==> src/rtl/clk_div_pkg.sv <==
// Shared constants for the clk_100m clock-enable divider family.
// Divisor values are cycle counts of the 100 MHz reference.
package clk_div_pkg;

    localparam int REF_CLK_HZ      = 100_000_000;
    localparam int DIV_W_DEF       = 16;
    localparam int DEFAULT_DIV_DEF = 100;

    localparam int DIV_1MHZ   = 100;
    localparam int DIV_1KHZ   = 100_000;   // needs DIV_W >= 17
    localparam int DIV_115200 = 868;

    // Rounded-down divisor for a target enable rate.
    function automatic int div_for_hz(input int hz);
        return (hz > 0) ? (REF_CLK_HZ / hz) : 0;
    endfunction

endpackage

==> src/rtl/clk_div_chan.sv <==
// One divider channel: counter, live and shadow divisor, registered tick/square outputs.
// Optional CLK_DIV_PENDING_EN adds a flag showing a written divisor not yet in use.
module clk_div_chan
    import clk_div_pkg::*;
#(
    parameter int DIV_W       = DIV_W_DEF,
    parameter int DEFAULT_DIV = DEFAULT_DIV_DEF
) (
    input  logic             clk_100m,
    input  logic             rst,
    input  logic             en,
    input  logic             sync,
    input  logic             we,
    input  logic [DIV_W-1:0] wdata,
    output logic             tick_o,
    output logic             sq_o
`ifdef CLK_DIV_PENDING_EN
    ,
    output logic             pending
`endif
);

    logic [DIV_W-1:0] cnt;
    logic [DIV_W-1:0] div_r;
    logic [DIV_W-1:0] shadow;
    logic [DIV_W-1:0] last;
    logic [DIV_W-1:0] half_m1;
    logic [DIV_W-1:0] div_src;
    logic             run;
    logic             wrap;
    logic             copy;

    // The live divisor only moves when the counter is (or is about to be) at zero,
    // so a reprogram never produces a truncated period.
    always_comb begin
        last    = div_r - DIV_W'(1);
        half_m1 = (div_r >> 1) - DIV_W'(1);
        run     = en && !sync && (div_r != '0);
        wrap    = run && (cnt == last);
        copy    = sync || !en || (div_r < DIV_W'(2)) || wrap;
        div_src = (sync && we) ? wdata : shadow;
    end

    always_ff @(posedge clk_100m) begin
        if (rst) begin
            cnt    <= '0;
            div_r  <= DIV_W'(DEFAULT_DIV);
            shadow <= DIV_W'(DEFAULT_DIV);
            tick_o <= 1'b0;
            sq_o   <= 1'b0;
        end else begin
            if (we) begin
                shadow <= wdata;
            end
            if (copy) begin
                div_r <= div_src;
            end
            if (!run) begin
                cnt    <= '0;
                tick_o <= 1'b0;
                sq_o   <= 1'b0;
            end else if (wrap) begin
                cnt    <= '0;
                tick_o <= 1'b1;
                sq_o   <= (div_r != DIV_W'(1));
            end else begin
                cnt    <= cnt + DIV_W'(1);
                tick_o <= 1'b0;
                if (cnt == half_m1) begin
                    sq_o <= 1'b0;
                end
            end
        end
    end

`ifdef CLK_DIV_PENDING_EN
    // A write coincident with sync is consumed at once, so it never becomes pending.
    always_ff @(posedge clk_100m) begin
        if (rst) begin
            pending <= 1'b0;
        end else if (we && !sync) begin
            pending <= 1'b1;
        end else if (copy) begin
            pending <= 1'b0;
        end
    end
`endif

endmodule

==> src/rtl/clk_div_multi.sv <==
// N-channel clock-enable generator in the clk_100m domain: address decode, sync fan-out.
// Define CLK_DIV_PENDING_EN to expose per-channel cfg_pending flags.
module clk_div_multi
    import clk_div_pkg::*;
#(
    parameter  int NUM_CH      = 4,
    parameter  int DIV_W       = DIV_W_DEF,
    parameter  int DEFAULT_DIV = DEFAULT_DIV_DEF,
    localparam int CH_W        = (NUM_CH > 1) ? $clog2(NUM_CH) : 1
) (
    input  logic              clk_100m,
    input  logic              rst,
    input  logic [NUM_CH-1:0] en,
    input  logic              sync,
    input  logic              cfg_we,
    input  logic [CH_W-1:0]   cfg_ch,
    input  logic [DIV_W-1:0]  cfg_div,
    output logic [NUM_CH-1:0] tick_o,
    output logic [NUM_CH-1:0] sq_o
`ifdef CLK_DIV_PENDING_EN
    ,
    output logic [NUM_CH-1:0] cfg_pending
`endif
);

    logic [NUM_CH-1:0] ch_we;

    // Out-of-range addresses match no channel and are dropped.
    always_comb begin
        ch_we = '0;
        for (int i = 0; i < NUM_CH; i++) begin
            ch_we[i] = cfg_we && (int'(cfg_ch) == i);
        end
    end

    for (genvar i = 0; i < NUM_CH; i++) begin : g_ch
        clk_div_chan #(
            .DIV_W       (DIV_W),
            .DEFAULT_DIV (DEFAULT_DIV)
        ) u_chan (
            .clk_100m (clk_100m),
            .rst      (rst),
            .en       (en[i]),
            .sync     (sync),
            .we       (ch_we[i]),
            .wdata    (cfg_div),
            .tick_o   (tick_o[i]),
            .sq_o     (sq_o[i])
`ifdef CLK_DIV_PENDING_EN
            ,
            .pending  (cfg_pending[i])
`endif
        );
    end

endmodule

==> config.mk <==
export PLATFORM = asap7
export DESIGN_NAME = clk_div_multi
export DESIGN_NICKNAME = d
export VERILOG_FILES = /design/src/rtl/clk_div_pkg.sv /design/src/rtl/clk_div_chan.sv /design/src/rtl/clk_div_multi.sv
export SDC_FILE = /design/constraint.sdc
export NUM_CORES = 1
export LEC_CHECK = 0
export BUFFER_PORTS_ARGS = -buffer_cell BUFx2_ASAP7_75t_R
export CELL_PAD_IN_SITES_DETAIL_PLACEMENT = 2
export CELL_PAD_IN_SITES_GLOBAL_PLACEMENT = 2
export CORE_ASPECT_RATIO = 0.5
export CORE_UTILIZATION = 46
export CORNER = BC
export DETAILED_ROUTE_END_ITERATION = 8
export PLACE_DENSITY_LB_ADDON = 0.1
export SYNTH_ARGS = -nofsm -noshare
export SYNTH_HDL_FRONTEND = slang
export SYNTH_SLANG_ARGS = --single-unit
==> constraint.sdc <==
# times in ps, capacitances in fF
create_clock -name clk_100m -period 485 [get_ports clk_100m]
set_clock_uncertainty 5 [all_clocks]
set_input_delay 97 -clock clk_100m [delete_from_list [all_inputs] [get_ports clk_100m]]
set_output_delay 97 -clock clk_100m [all_outputs]
set_load 1 [all_outputs]
==> flow_summary_export.csv, run 1 <==
group,metric,value,unit
cts,numCtsBuffers,17,
cts,cts.sinks,200,
drt,vias_per_cell,8.434,
critical_path,reg2reg_slack,122,ps
critical_path,crit_path_end_kind,"register",
flow_run,cap_violations,0,
sta,rsz0062_at_grt,"false",
synth,synth_comb_area_leader,"simple AND/OR/NAND/NOR gates",
synth,synthSimpleGateAreaFrac,30.17,%
critical_path,r2r-start,"g_ch[2].u_chan.div_r[1]",
grt,track_usage,10.38,%
synth,synth_area_leaders,"DFFHQNx1 (28%), XNOR2x2 (8.7%), NAND2x1 (8.0%)",
floorplan,core-area,443.5,um2
critical_path,r2r_end,"g_ch[2].u_chan.cnt[13]",
drt,ant_nets,0,
cts,cts_tree,"built",
drt,wirelength,4577,um
critical_path,critPathLaunchType,"register",
placed_design,gp_congestion,0.5550,
outcome,outcome,"finished clean",
grt,grt_overflow,0,
critical_path,path_common_cell,"AND4x1",
worst_hold_path,worstHoldStart,"g_ch[3].u_chan.shadow[6]",
power,p_seq_share,42.1,%
synth,yosysSeqAreaShare,28.37,%
cts,clock_path_buffers,2,
grt,grt_pass1_vias,13780,
synth,yosysTopAreaCellShare,28.37,%
floorplan,rows,55,
critical_path,slowest_stage,"AND4x1",
layout,final_area,209.8,um2
layout,nNetsFinal,1560,
synth,synth_cells,1626,
grt,grt_max_degree,72,
placed_design,dp_hpwl,3212,um
placed_design,dp_slack,125.5,ps
cts,cts_resized,0,
critical_path,arrival,415,ps
synth,synthArstFlopShare,0,%
sta,slew_violations,0,
synth,synth_compound_area_share,19.35,%
critical_path,cp.required,537,ps
drt,drtIter0Drc,392,
cts,postCtsSetupRepairBufs,0,
floorplan,die_w,31.90,um
synth,syn_avg_cell_area,0.1264,um2
floorplan,initial_core_util,46.36,%
synth,yosys-top-cells-count,"DFFHQNx1 (200), NAND2x1 (187), BUFx2 (128)",
power,p_sw_share,26.59,%
sta,slew_headroom,52.35,%
sta,finalCritPeriodShare,74.90,%
power,power_switching,432.1,uW
synth,syn-num-nets,1652,
cts,clk_latency,64,ps
sta,setup_viol,0,
sta,setup_slack,121.8,ps
floorplan,dieArea,540.6,um2
sta,layout_min_cycle_time,363.2,ps
synth,syn_area,205.6,um2
synth,yosysMostFrequentCell,"DFFHQNx1",
floorplan,dieHeight,16.95,um
synth,yosysTopAreaCell,"DFFHQNx1",
drt,vias,14210,
power,p_int,1193,uW
worst_hold_path,holdPathStages,2,
cts,hold_buffers,0,
drt,wl_per_cell,2.716,um
synth,synthFlopType,"DFFHQNx1",
drt,first_pass_iters,4,
sta,max_freq,2.753,GHz
layout,area_growth,2.049,%
critical_path,crit_chain,"AND4x1, AND5x1, XNOR2x2, AND4x1, AND5x2, NOR2x1, AND2x2",
critical_path,reg2reg_depth,7,
sta,finalHoldViolCount,0,
grt,grt_pass1_wl,7252,um
layout,layout-drive-gt1-share,37.88,%
critical_path,critical_path_class,"reg -> reg",
cts,path_clk_slew,18,ps
synth,synth_xor_area_share,14.91,%
floorplan,pin_count,34,
power,irDropWorstVdd,3.592,mV
placed_design,io_buffers,33,
drt,drc,0,
sta,worstMarginPinSlew,152.5,ps
power,combPwrFrac,13.3,%
sta,setup_tns,0,ps
cts,htreeDepth,4,
synth,ys_ff_latch,200,
synth,synthAdderAreaFrac,0,%
worst_hold_path,hp-class,"reg -> reg",
worst_hold_path,hold_path_end,"g_ch[3].u_chan.shadow[6]",
power,p_leak,0.1460,uW
cts,cts_root_buffer,"BUFx8",
layout,antenna_cells,0,
synth,ys_warn_count,1,
power,clkPwrFrac,44.7,%
power,power_density,7744,nW/um2
placed_design,place_area,201.0,um2
critical_path,cpPeakStageDelay,65,ps
synth,synth_cell_types,39,
critical_path,worstPathMaxFanout,22,
==> registers in the layout (all words and copies together), names as in the netlist <==
signal / count
g_ch.u_chan.sq_o: 4
g_ch.u_chan.cnt: 64
g_ch.u_chan.div_r: 64
g_ch.u_chan.shadow: 64
g_ch.u_chan.tick_o: 4
==> cells in the final DEF, fill, tap and decap left out, types with 33 or more instances in the layout <==
cell      count
AND2x2       58
OA211x2     124
BUFx2        33
NOR2x1       67
XNOR2x2     111
AO21x1       85
XOR2x2       79
OR2x2        37
NAND2x1     187
OR3x1        45
INVx1        69
DFFHQNx1    200
OA21x2       75
AND3x1      118
AND4x1       59
==> worst max path at each step <==
stage                                  startpoint                endpoint  slack [ps]  cells after the start
after floorplan                              sync     g_ch[0].u_chan.sq_o         180                      8
after global placement                       sync   g_ch[2].u_chan.cnt[1]         128                      8
after detailed placement                     sync   g_ch[2].u_chan.cnt[1]         125                      8
after CTS                 g_ch[2].u_chan.div_r[1]  g_ch[2].u_chan.cnt[13]         129                      7
after global routing      g_ch[2].u_chan.div_r[1]  g_ch[2].u_chan.cnt[13]         109                      7
final                     g_ch[2].u_chan.div_r[1]  g_ch[2].u_chan.cnt[13]         122                      7
==> worst max-delay path, delay by kind of cell, from the launching register on <==
kind / cells / cell delay (ps)
xor gates and xnor gates: 1 / 22
DFF: 1 / 58
and+or+nand+nor: 6 / 260
==> logic make-up after synthesis <==
family | count (synthesis)
flops | 200
simple gates | 650
buf+inv | 221
xor+xnor | 191
compound gates | 364
==> layer usage <==
metal  vias up  track usage (%)  wire length [um]
M1        5466                -                 -
M2        8220            26.06              2093
M3         471            21.09              2221
M4          55            1.663               205
M5           0            1.407                56
M6           0                0                 0
M7           -                0                 0
==> power by group through the flow <==
stage	clock (uW)	combinational, uW	sequential, uW
floorplan	0	217	683
global placement	0	211	703
CTS	734	216	684
detailed placement	0	215	704
finish	726	216	684
global route	753	225	685
==> layout make-up <==
cell class	instances	area (um2)
Tap cell	138	4.024
Timing Repair Buffer	40	3.076
Inverter	70	3.076
Fill cell	2778	233.6
Multi-Input combinational cell	1205	132.5
Clock inverter	9	1.881
Clock buffer	23	6.969
Sequential cell	200	58.32
==> per-stage QoR <==
step                      util, %  hold slack, ps  total power [uW]  cells
final                       47.31           42.85              1625   1685
after global routing        47.31           44.07              1663   1685
after CTS                   47.31           42.85              1635   1685
after detailed placement    45.32           42.30             918.7   1653
after global placement      45.32           41.96             914.3   1653
after floorplan                 -           40.92             899.5   1626
(Power assumes the default switching activity.)
==> run 2: changes to the inputs <==
--- a/config.mk
+++ b/config.mk
@@ -5,11 +5,12 @@
 export SDC_FILE = /design/constraint.sdc
 export NUM_CORES = 1
 export LEC_CHECK = 0
+export ABC_AREA = 1
 export BUFFER_PORTS_ARGS = -buffer_cell BUFx2_ASAP7_75t_R
 export CELL_PAD_IN_SITES_DETAIL_PLACEMENT = 2
 export CELL_PAD_IN_SITES_GLOBAL_PLACEMENT = 2
 export CORE_ASPECT_RATIO = 0.5
-export CORE_UTILIZATION = 46
+export CORE_UTILIZATION = 38
 export CORNER = BC
 export DETAILED_ROUTE_END_ITERATION = 8
 export PLACE_DENSITY_LB_ADDON = 0.1
==> constraint.sdc (replaced) <==
# times in ps, capacitances in fF
create_clock -name clk_100m -period 300 [get_ports clk_100m]
set_clock_uncertainty 5 [all_clocks]
set_input_delay 60 -clock clk_100m [delete_from_list [all_inputs] [get_ports clk_100m]]
set_output_delay 60 -clock clk_100m [all_outputs]
set_load 1 [all_outputs]
==> flow_summary_export.csv, run 2 <==
group,metric,value,unit
power,p_seq_share,37.4,%
synth,syn_avg_cell_area,0.1178,um2
placed_design,io_buffers,33,
grt,track_usage,9.183,%
drt,drc,0,
critical_path,critPathLaunchType,"register",
drt,wl_per_cell,2.413,um
sta,rsz0062_at_grt,"true",
floorplan,pin_count,34,
power,combPwrFrac,24.2,%
cts,cts.sinks,200,
flow_run,cap_violations,0,
synth,yosys-top-cells-count,"NAND2x1 (265), INVx1 (240), NOR2x1 (221)",
drt,wirelength,5531,um
synth,syn_area,238.5,um2
grt,grt_pass1_wl,8447,um
synth,synthArstFlopShare,0,%
placed_design,place_area,247.5,um2
sta,max_freq,3.421,GHz
outcome,outcome,"finished clean",
power,p_sw_share,31.17,%
placed_design,dp.cells,2230,
sta,slew_violations,0,
floorplan,initial_core_util,38.42,%
sta,worstMarginPinSlew,167.3,ps
drt,ant_nets,0,
grt,top_usage_layer,"M2",
layout,nNetsFinal,2142,
power,p_leak,0.1785,uW
power,power_switching,909.7,uW
sta,finalHoldViolCount,0,
grt,grt_max_degree,56,
drt,vias,16010,
floorplan,die_w,37.43,um
layout,final_area,259.2,um2
synth,ys_ff_latch,200,
grt,grt_use_m2,24.66,%
power,p_int,2009,uW
floorplan,rows,65,
cts,hold_buffers,0,
synth,yosysMostFrequentCell,"NAND2x1",
layout,final_common_cell,"NAND2x1",
floorplan,dieHeight,19.71,um
drt,drtIter0Drc,186,
synth,yosysTopAreaCell,"DFFHQNx1",
power,power_density,11260,nW/um2
critical_path,critical_path_class,"reg -> reg",
synth,synth_cell_types,38,
critical_path,cp.required,345,ps
placed_design,dp_hpwl,4438,um
grt,grt_overflow,0,
synth,yosysTopAreaCellShare,24.46,%
critical_path,crit_path_end_kind,"register",
cts,numCtsBuffers,17,
layout,multiInputGateArea,161.9,um2
layout,largestRegisters,"g_ch.u_chan.cnt (64), g_ch.u_chan.div_r (64), g_ch.u_chan.shadow (64)",
layout,area_growth,8.713,%
grt,grt_use_m3,17.03,%
power,clkPwrFrac,38.4,%
synth,ys_warn_count,1,
layout,register_area,58.39,um2
floorplan,dieArea,737.8,um2
critical_path,arrival,338,ps
placed_design,gp_congestion,0.5671,
synth,synth_area_leaders,"DFFHQNx1 (24%), XOR2x2 (10%), NAND2x1 (9.7%)",
cts,path_clk_slew,13,ps
worst_hold_path,hp-class,"in -> reg",
drt,vias_per_cell,6.983,
layout,fillCellCount,3958,
layout,stdcell_count,2292,
grt,grtUsagem4,1.651,%
cts,clock_path_buffers,2,
floorplan,core-area,620.7,um2
drt,first_pass_iters,4,
sta,setup_tns,0,ps
sta,finalCritPeriodShare,97.45,%
synth,synth_cells,2025,
critical_path,worstPathMaxFanout,20,
grt,grt_pass1_vias,15240,
synth,synthFlopType,"DFFHQNx1",
cts,clk_latency,65,ps
sta,slew_headroom,47.71,%
sta,layout_min_cycle_time,292.3,ps
synth,yosysSeqAreaShare,24.46,%
synth,syn-num-nets,2051,
layout,final_cell_mix,"NAND2x1 (259), INVx1 (236), NOR2x1 (219)",
sta,setup_viol,0,
power,irDropWorstVdd,6.619,mV
layout,layout-drive-gt1-share,30.62,%
cts,cts_root_buffer,"BUFx8",
cts,cts_tree,"built",
cts,htreeDepth,4,
layout,antenna_cells,0,
run 2: cell types whose count changed in the layout (fill, tap and decap cells not counted), sizes merged, moves of 67 or more:
cell	before	now
NAND2	187	282
XOR2	79	154
XNOR2	112	45
OA211	124	0
BUF	63	191
INV	75	258
OAI21	23	145
AOI21	25	115
NOR2	71	234
run 2: metal layers:
metal  routed length (um)  share of wire (%)
M2                   2850                 52
M3                   2467                 45
M4                    145                2.6
M5                     67                1.2
M6                      0                  0
M7                      0                  0
run 2: final timing paths:
check | from | to | slack, ps | depth (start not counted)
worst min-delay path | cfg_div[14] | g_ch[3].u_chan.shadow[14] | 9 | 2
worst min register to register | g_ch[2].u_chan.shadow[9] | g_ch[2].u_chan.shadow[9] | 31 | 1
worst max-delay path | g_ch[2].u_chan.div_r[2] | g_ch[2].u_chan.div_r[15] | 8 | 13
worst max register to register | g_ch[2].u_chan.div_r[2] | g_ch[2].u_chan.div_r[15] | 8 | 13
run 2: area by class of cell:
type,instances,share of cell area (%)
Clock inverter,10,0.6186
Tap cell,163,1.833
Sequential cell,200,22.52
Timing Repair Buffer,169,5.753
Multi-Input combinational cell,1478,62.47
Inverter,250,4.336
Clock buffer,22,2.469
run 2: stage by stage:
step | total power [uW] | hold slack, ps | worst slack [ps] | utilization, %
2_1_floorplan | 1713 | 30.05 | 17.71 | -
3_3_place_gp | 1812 | 30.68 | 7.743 | 39.86
3_5_place_dp | 1814 | 31.19 | 6.540 | 39.86
4_1_cts | 2929 | 5.490 | 0.5420 | 41.15
5_1_grt | 3008 | 3.839 | -4.329 | 41.76
6_report | 2919 | 8.742 | 7.659 | 41.76
run 2: worst max-delay path, cell delays in order, from the launching register on:
cell,delay (ps)
DFFHQNx1,44
NAND2x2,26
NOR2x2,18
BUFx3,19
NAND3x1,16
XNOR2x2,28
INVx1,10
NAND2x1,12
NOR2x1,10
NAND3x1,13
OAI21x1,13
BUFx6f,20
AND2x4,22
NOR2x1,7
run 2: kinds of logic (layout without fill, tap and decap cells):
kind of cell | after synthesis | in the layout | synth area share, %
XOR/XNOR | 199 | 199 | 13.38
buffers and inverters | 347 | 451 | 8.015
flip-flops | 200 | 200 | 24.46
AO/OA/AOI/OAI | 473 | 473 | 21.34
AND/OR/NAND/NOR | 806 | 806 | 32.80
run 2: power by group through the flow:
stage	clock [uW]	sequential, uW	combinational (uW)
3_5_place_dp	0	1120	693
4_1_cts	1140	1090	695
5_1_grt	1180	1090	741
6_report	1120	1090	706
3_3_place_gp	0	1120	691
2_1_floorplan	0	1120	594
run 2: timing repair:
action / in CTS / in global routing
gates resized for setup: 0 / 24
endpoints found under the setup margin: 0 / 82
setup buffers: 0 / 30
==> run 3: changes to the inputs <==
==> constraint.sdc (replaced) <==
# times in ps, capacitances in fF
create_clock -name clk_100m -period 300 [get_ports clk_100m]
set_clock_uncertainty 5 [all_clocks]
set_input_delay 15 -clock clk_100m [delete_from_list [all_inputs] [get_ports clk_100m]]
set_output_delay 15 -clock clk_100m [all_outputs]
set_load 1 [all_outputs]
==> flow_summary_export.csv, run 3 (synthesis gave the netlist of run 2 again) <==
group,metric,value,unit
layout,largestRegisters,"g_ch.u_chan.cnt (64), g_ch.u_chan.div_r (64), g_ch.u_chan.shadow (64)",
cts,numCtsBuffers,17,
drt,ant_nets,0,
placed_design,dp.cells,2238,
drt,drtIter0Drc,200,
placed_design,io_buffers,33,
critical_path,worstPathMaxFanout,20,
layout,nNetsFinal,2168,
cts,clk_latency,66,ps
drt,vias_per_cell,6.981,
layout,final_cell_mix,"NAND2x1 (261), INVx1 (236), NOR2x1 (220)",
sta,slew_headroom,57.62,%
sta,max_freq,3.425,GHz
drt,wl_per_cell,2.403,um
critical_path,arrival,339,ps
worst_hold_path,worstHoldStart,"cfg_div[0]",
sta,finalCritPeriodShare,97.33,%
sta,rsz0062_at_grt,"true",
sta,setup_slack,8.010,ps
power,irDropWorstVdd,6.578,mV
sta,layout_min_cycle_time,292.0,ps
cts,htreeDepth,4,
floorplan,initial_core_util,38.42,%
power,p_leak,0.1789,uW
sta,finalHoldViolCount,0,
grt,grtUsagem4,1.915,%
drt,vias,16180,
grt,grt_pass1_wl,8609,um
sta,worstMarginPinSlew,135.6,ps
grt,grt_overflow,0,
critical_path,critPathLaunchType,"register",
critical_path,r2r_end,"g_ch[1].u_chan.div_r[3]",
cts,cts.sinks,200,
cts,cts_tree,"built",
layout,antenna_cells,0,
sta,setup_viol,0,
worst_hold_path,hp-class,"in -> reg",
cts,cts_root_buffer,"BUFx8",
drt,drc,0,
drt,wirelength,5570,um
floorplan,dieHeight,19.71,um
worst_hold_path,hold_path_end,"g_ch[3].u_chan.div_r[0]",
placed_design,dp_slack,5.333,ps
layout,stdcell_count,2318,
placed_design,gp_congestion,0.5713,
layout,layout-drive-gt1-share,31.23,%
floorplan,die_w,37.43,um
critical_path,reg2reg_depth,11,
drt,first_pass_iters,4,
critical_path,r2r-start,"g_ch[1].u_chan.div_r[7]",
grt,grt_use_m2,24.74,%
cts,path_clk_slew,16,ps
critical_path,critical_path_class,"reg -> reg",
layout,final_common_cell,"NAND2x1",
cts,clock_path_buffers,2,
floorplan,rows,65,
power,power_density,11310,nW/um2
critical_path,crit_path_end_kind,"register",
floorplan,core-area,620.7,um2
grt,top_usage_layer,"M2",
grt,grt_max_degree,56,
grt,grt_use_m3,17.37,%
layout,area_growth,9.630,%
floorplan,pin_count,34,
critical_path,reg2reg_slack,8,ps
sta,slew_violations,0,
outcome,outcome,"finished clean",
worst_hold_path,holdPathStages,6,
grt,track_usage,9.314,%
flow_run,cap_violations,0,
placed_design,dp_hpwl,4441,um
grt,grt_pass1_vias,15780,
critical_path,cp.required,347,ps
floorplan,dieArea,737.8,um2
[run 3: cell count changes in the layout (fill, tap and decap cells not counted), sizes merged]
cell	change
CKINVDC	+2
INV	-2
BUF	+26
[run 3: layout make-up]
type | count | area, um2
Timing Repair Buffer | 195 | 16.71
Inverter | 250 | 11.24
Tap cell | 163 | 4.753
Sequential cell | 200 | 58.36
Fill cell | 3943 | 359.3
Clock inverter | 10 | 1.997
Multi-Input combinational cell | 1478 | 161.6
Clock buffer | 22 | 6.721
[run 3: power by group]
group | switching, uW | leakage [uW] | total (uW) | internal [uW]
sequential | 36.3 | 0.0321 | 1090 | 1050
clock | 479 | 0.00772 | 1160 | 679
combinational | 395 | 0.139 | 708 | 313
[run 3: worst max path at each step]
stage	start	to	slack, ps
6_report	g_ch[1].u_chan.div_r[7]	g_ch[1].u_chan.div_r[3]	8
5_1_grt	g_ch[2].u_chan.div_r[2]	g_ch[2].u_chan.div_r[8]	-2
4_1_cts	g_ch[1].u_chan.div_r[3]	g_ch[1].u_chan.div_r[10]	1
3_5_place_dp	g_ch[1].u_chan.div_r[3]	g_ch[1].u_chan.div_r[10]	5
3_3_place_gp	g_ch[2].u_chan.div_r[1]	g_ch[2].u_chan.div_r[9]	8
2_1_floorplan	g_ch[1].u_chan.div_r[3]	g_ch[1].u_chan.cnt[13]	18
[run 3: stage by stage]
step	utilization [%]	area [um2]	hold slack [ps]	power, uW	TNS (ps)
after global placement	39.98	248.2	29.62	1811	0
after floorplan	-	238.5	15.57	1713	0
final	42.12	261.4	2.726	2956	0
after CTS	41.79	259.4	0.1870	2974	0
after detailed placement	39.98	248.2	29.65	1814	0
after global routing	42.12	261.4	1.803	3046	-5.976
[run 3: critical path, stage by stage, from the launching register on]
cell      delay, ps
DFFHQNx1         53
NAND2x1          28
NOR2x1           15
NAND2x1          25
NOR2x1           19
AO21x1           30
NAND3x1          19
NOR3x1           17
AOI21x1          13
BUFx6f           19
OAI21x1          12
NOR2x1           12
[run 3: per-layer routing]
layer | up-vias | wire (um)
M3 | 249 | 2514
M2 | 9200 | 2829
M6 | 0 | 0
M4 | 57 | 156
M1 | 6677 | -
M5 | 0 | 69
M7 | - | 0
[run 3: repair_timing]
| action | in CTS | in global routing |
|---|---|---|
| hold endpoints to repair | 105 | 0 |
| setup buffers | 0 | 13 |
| gates resized for setup | 0 | 16 |
| endpoints found under the setup margin | 0 | 61 |
| hold buffers | 35 | 0 |
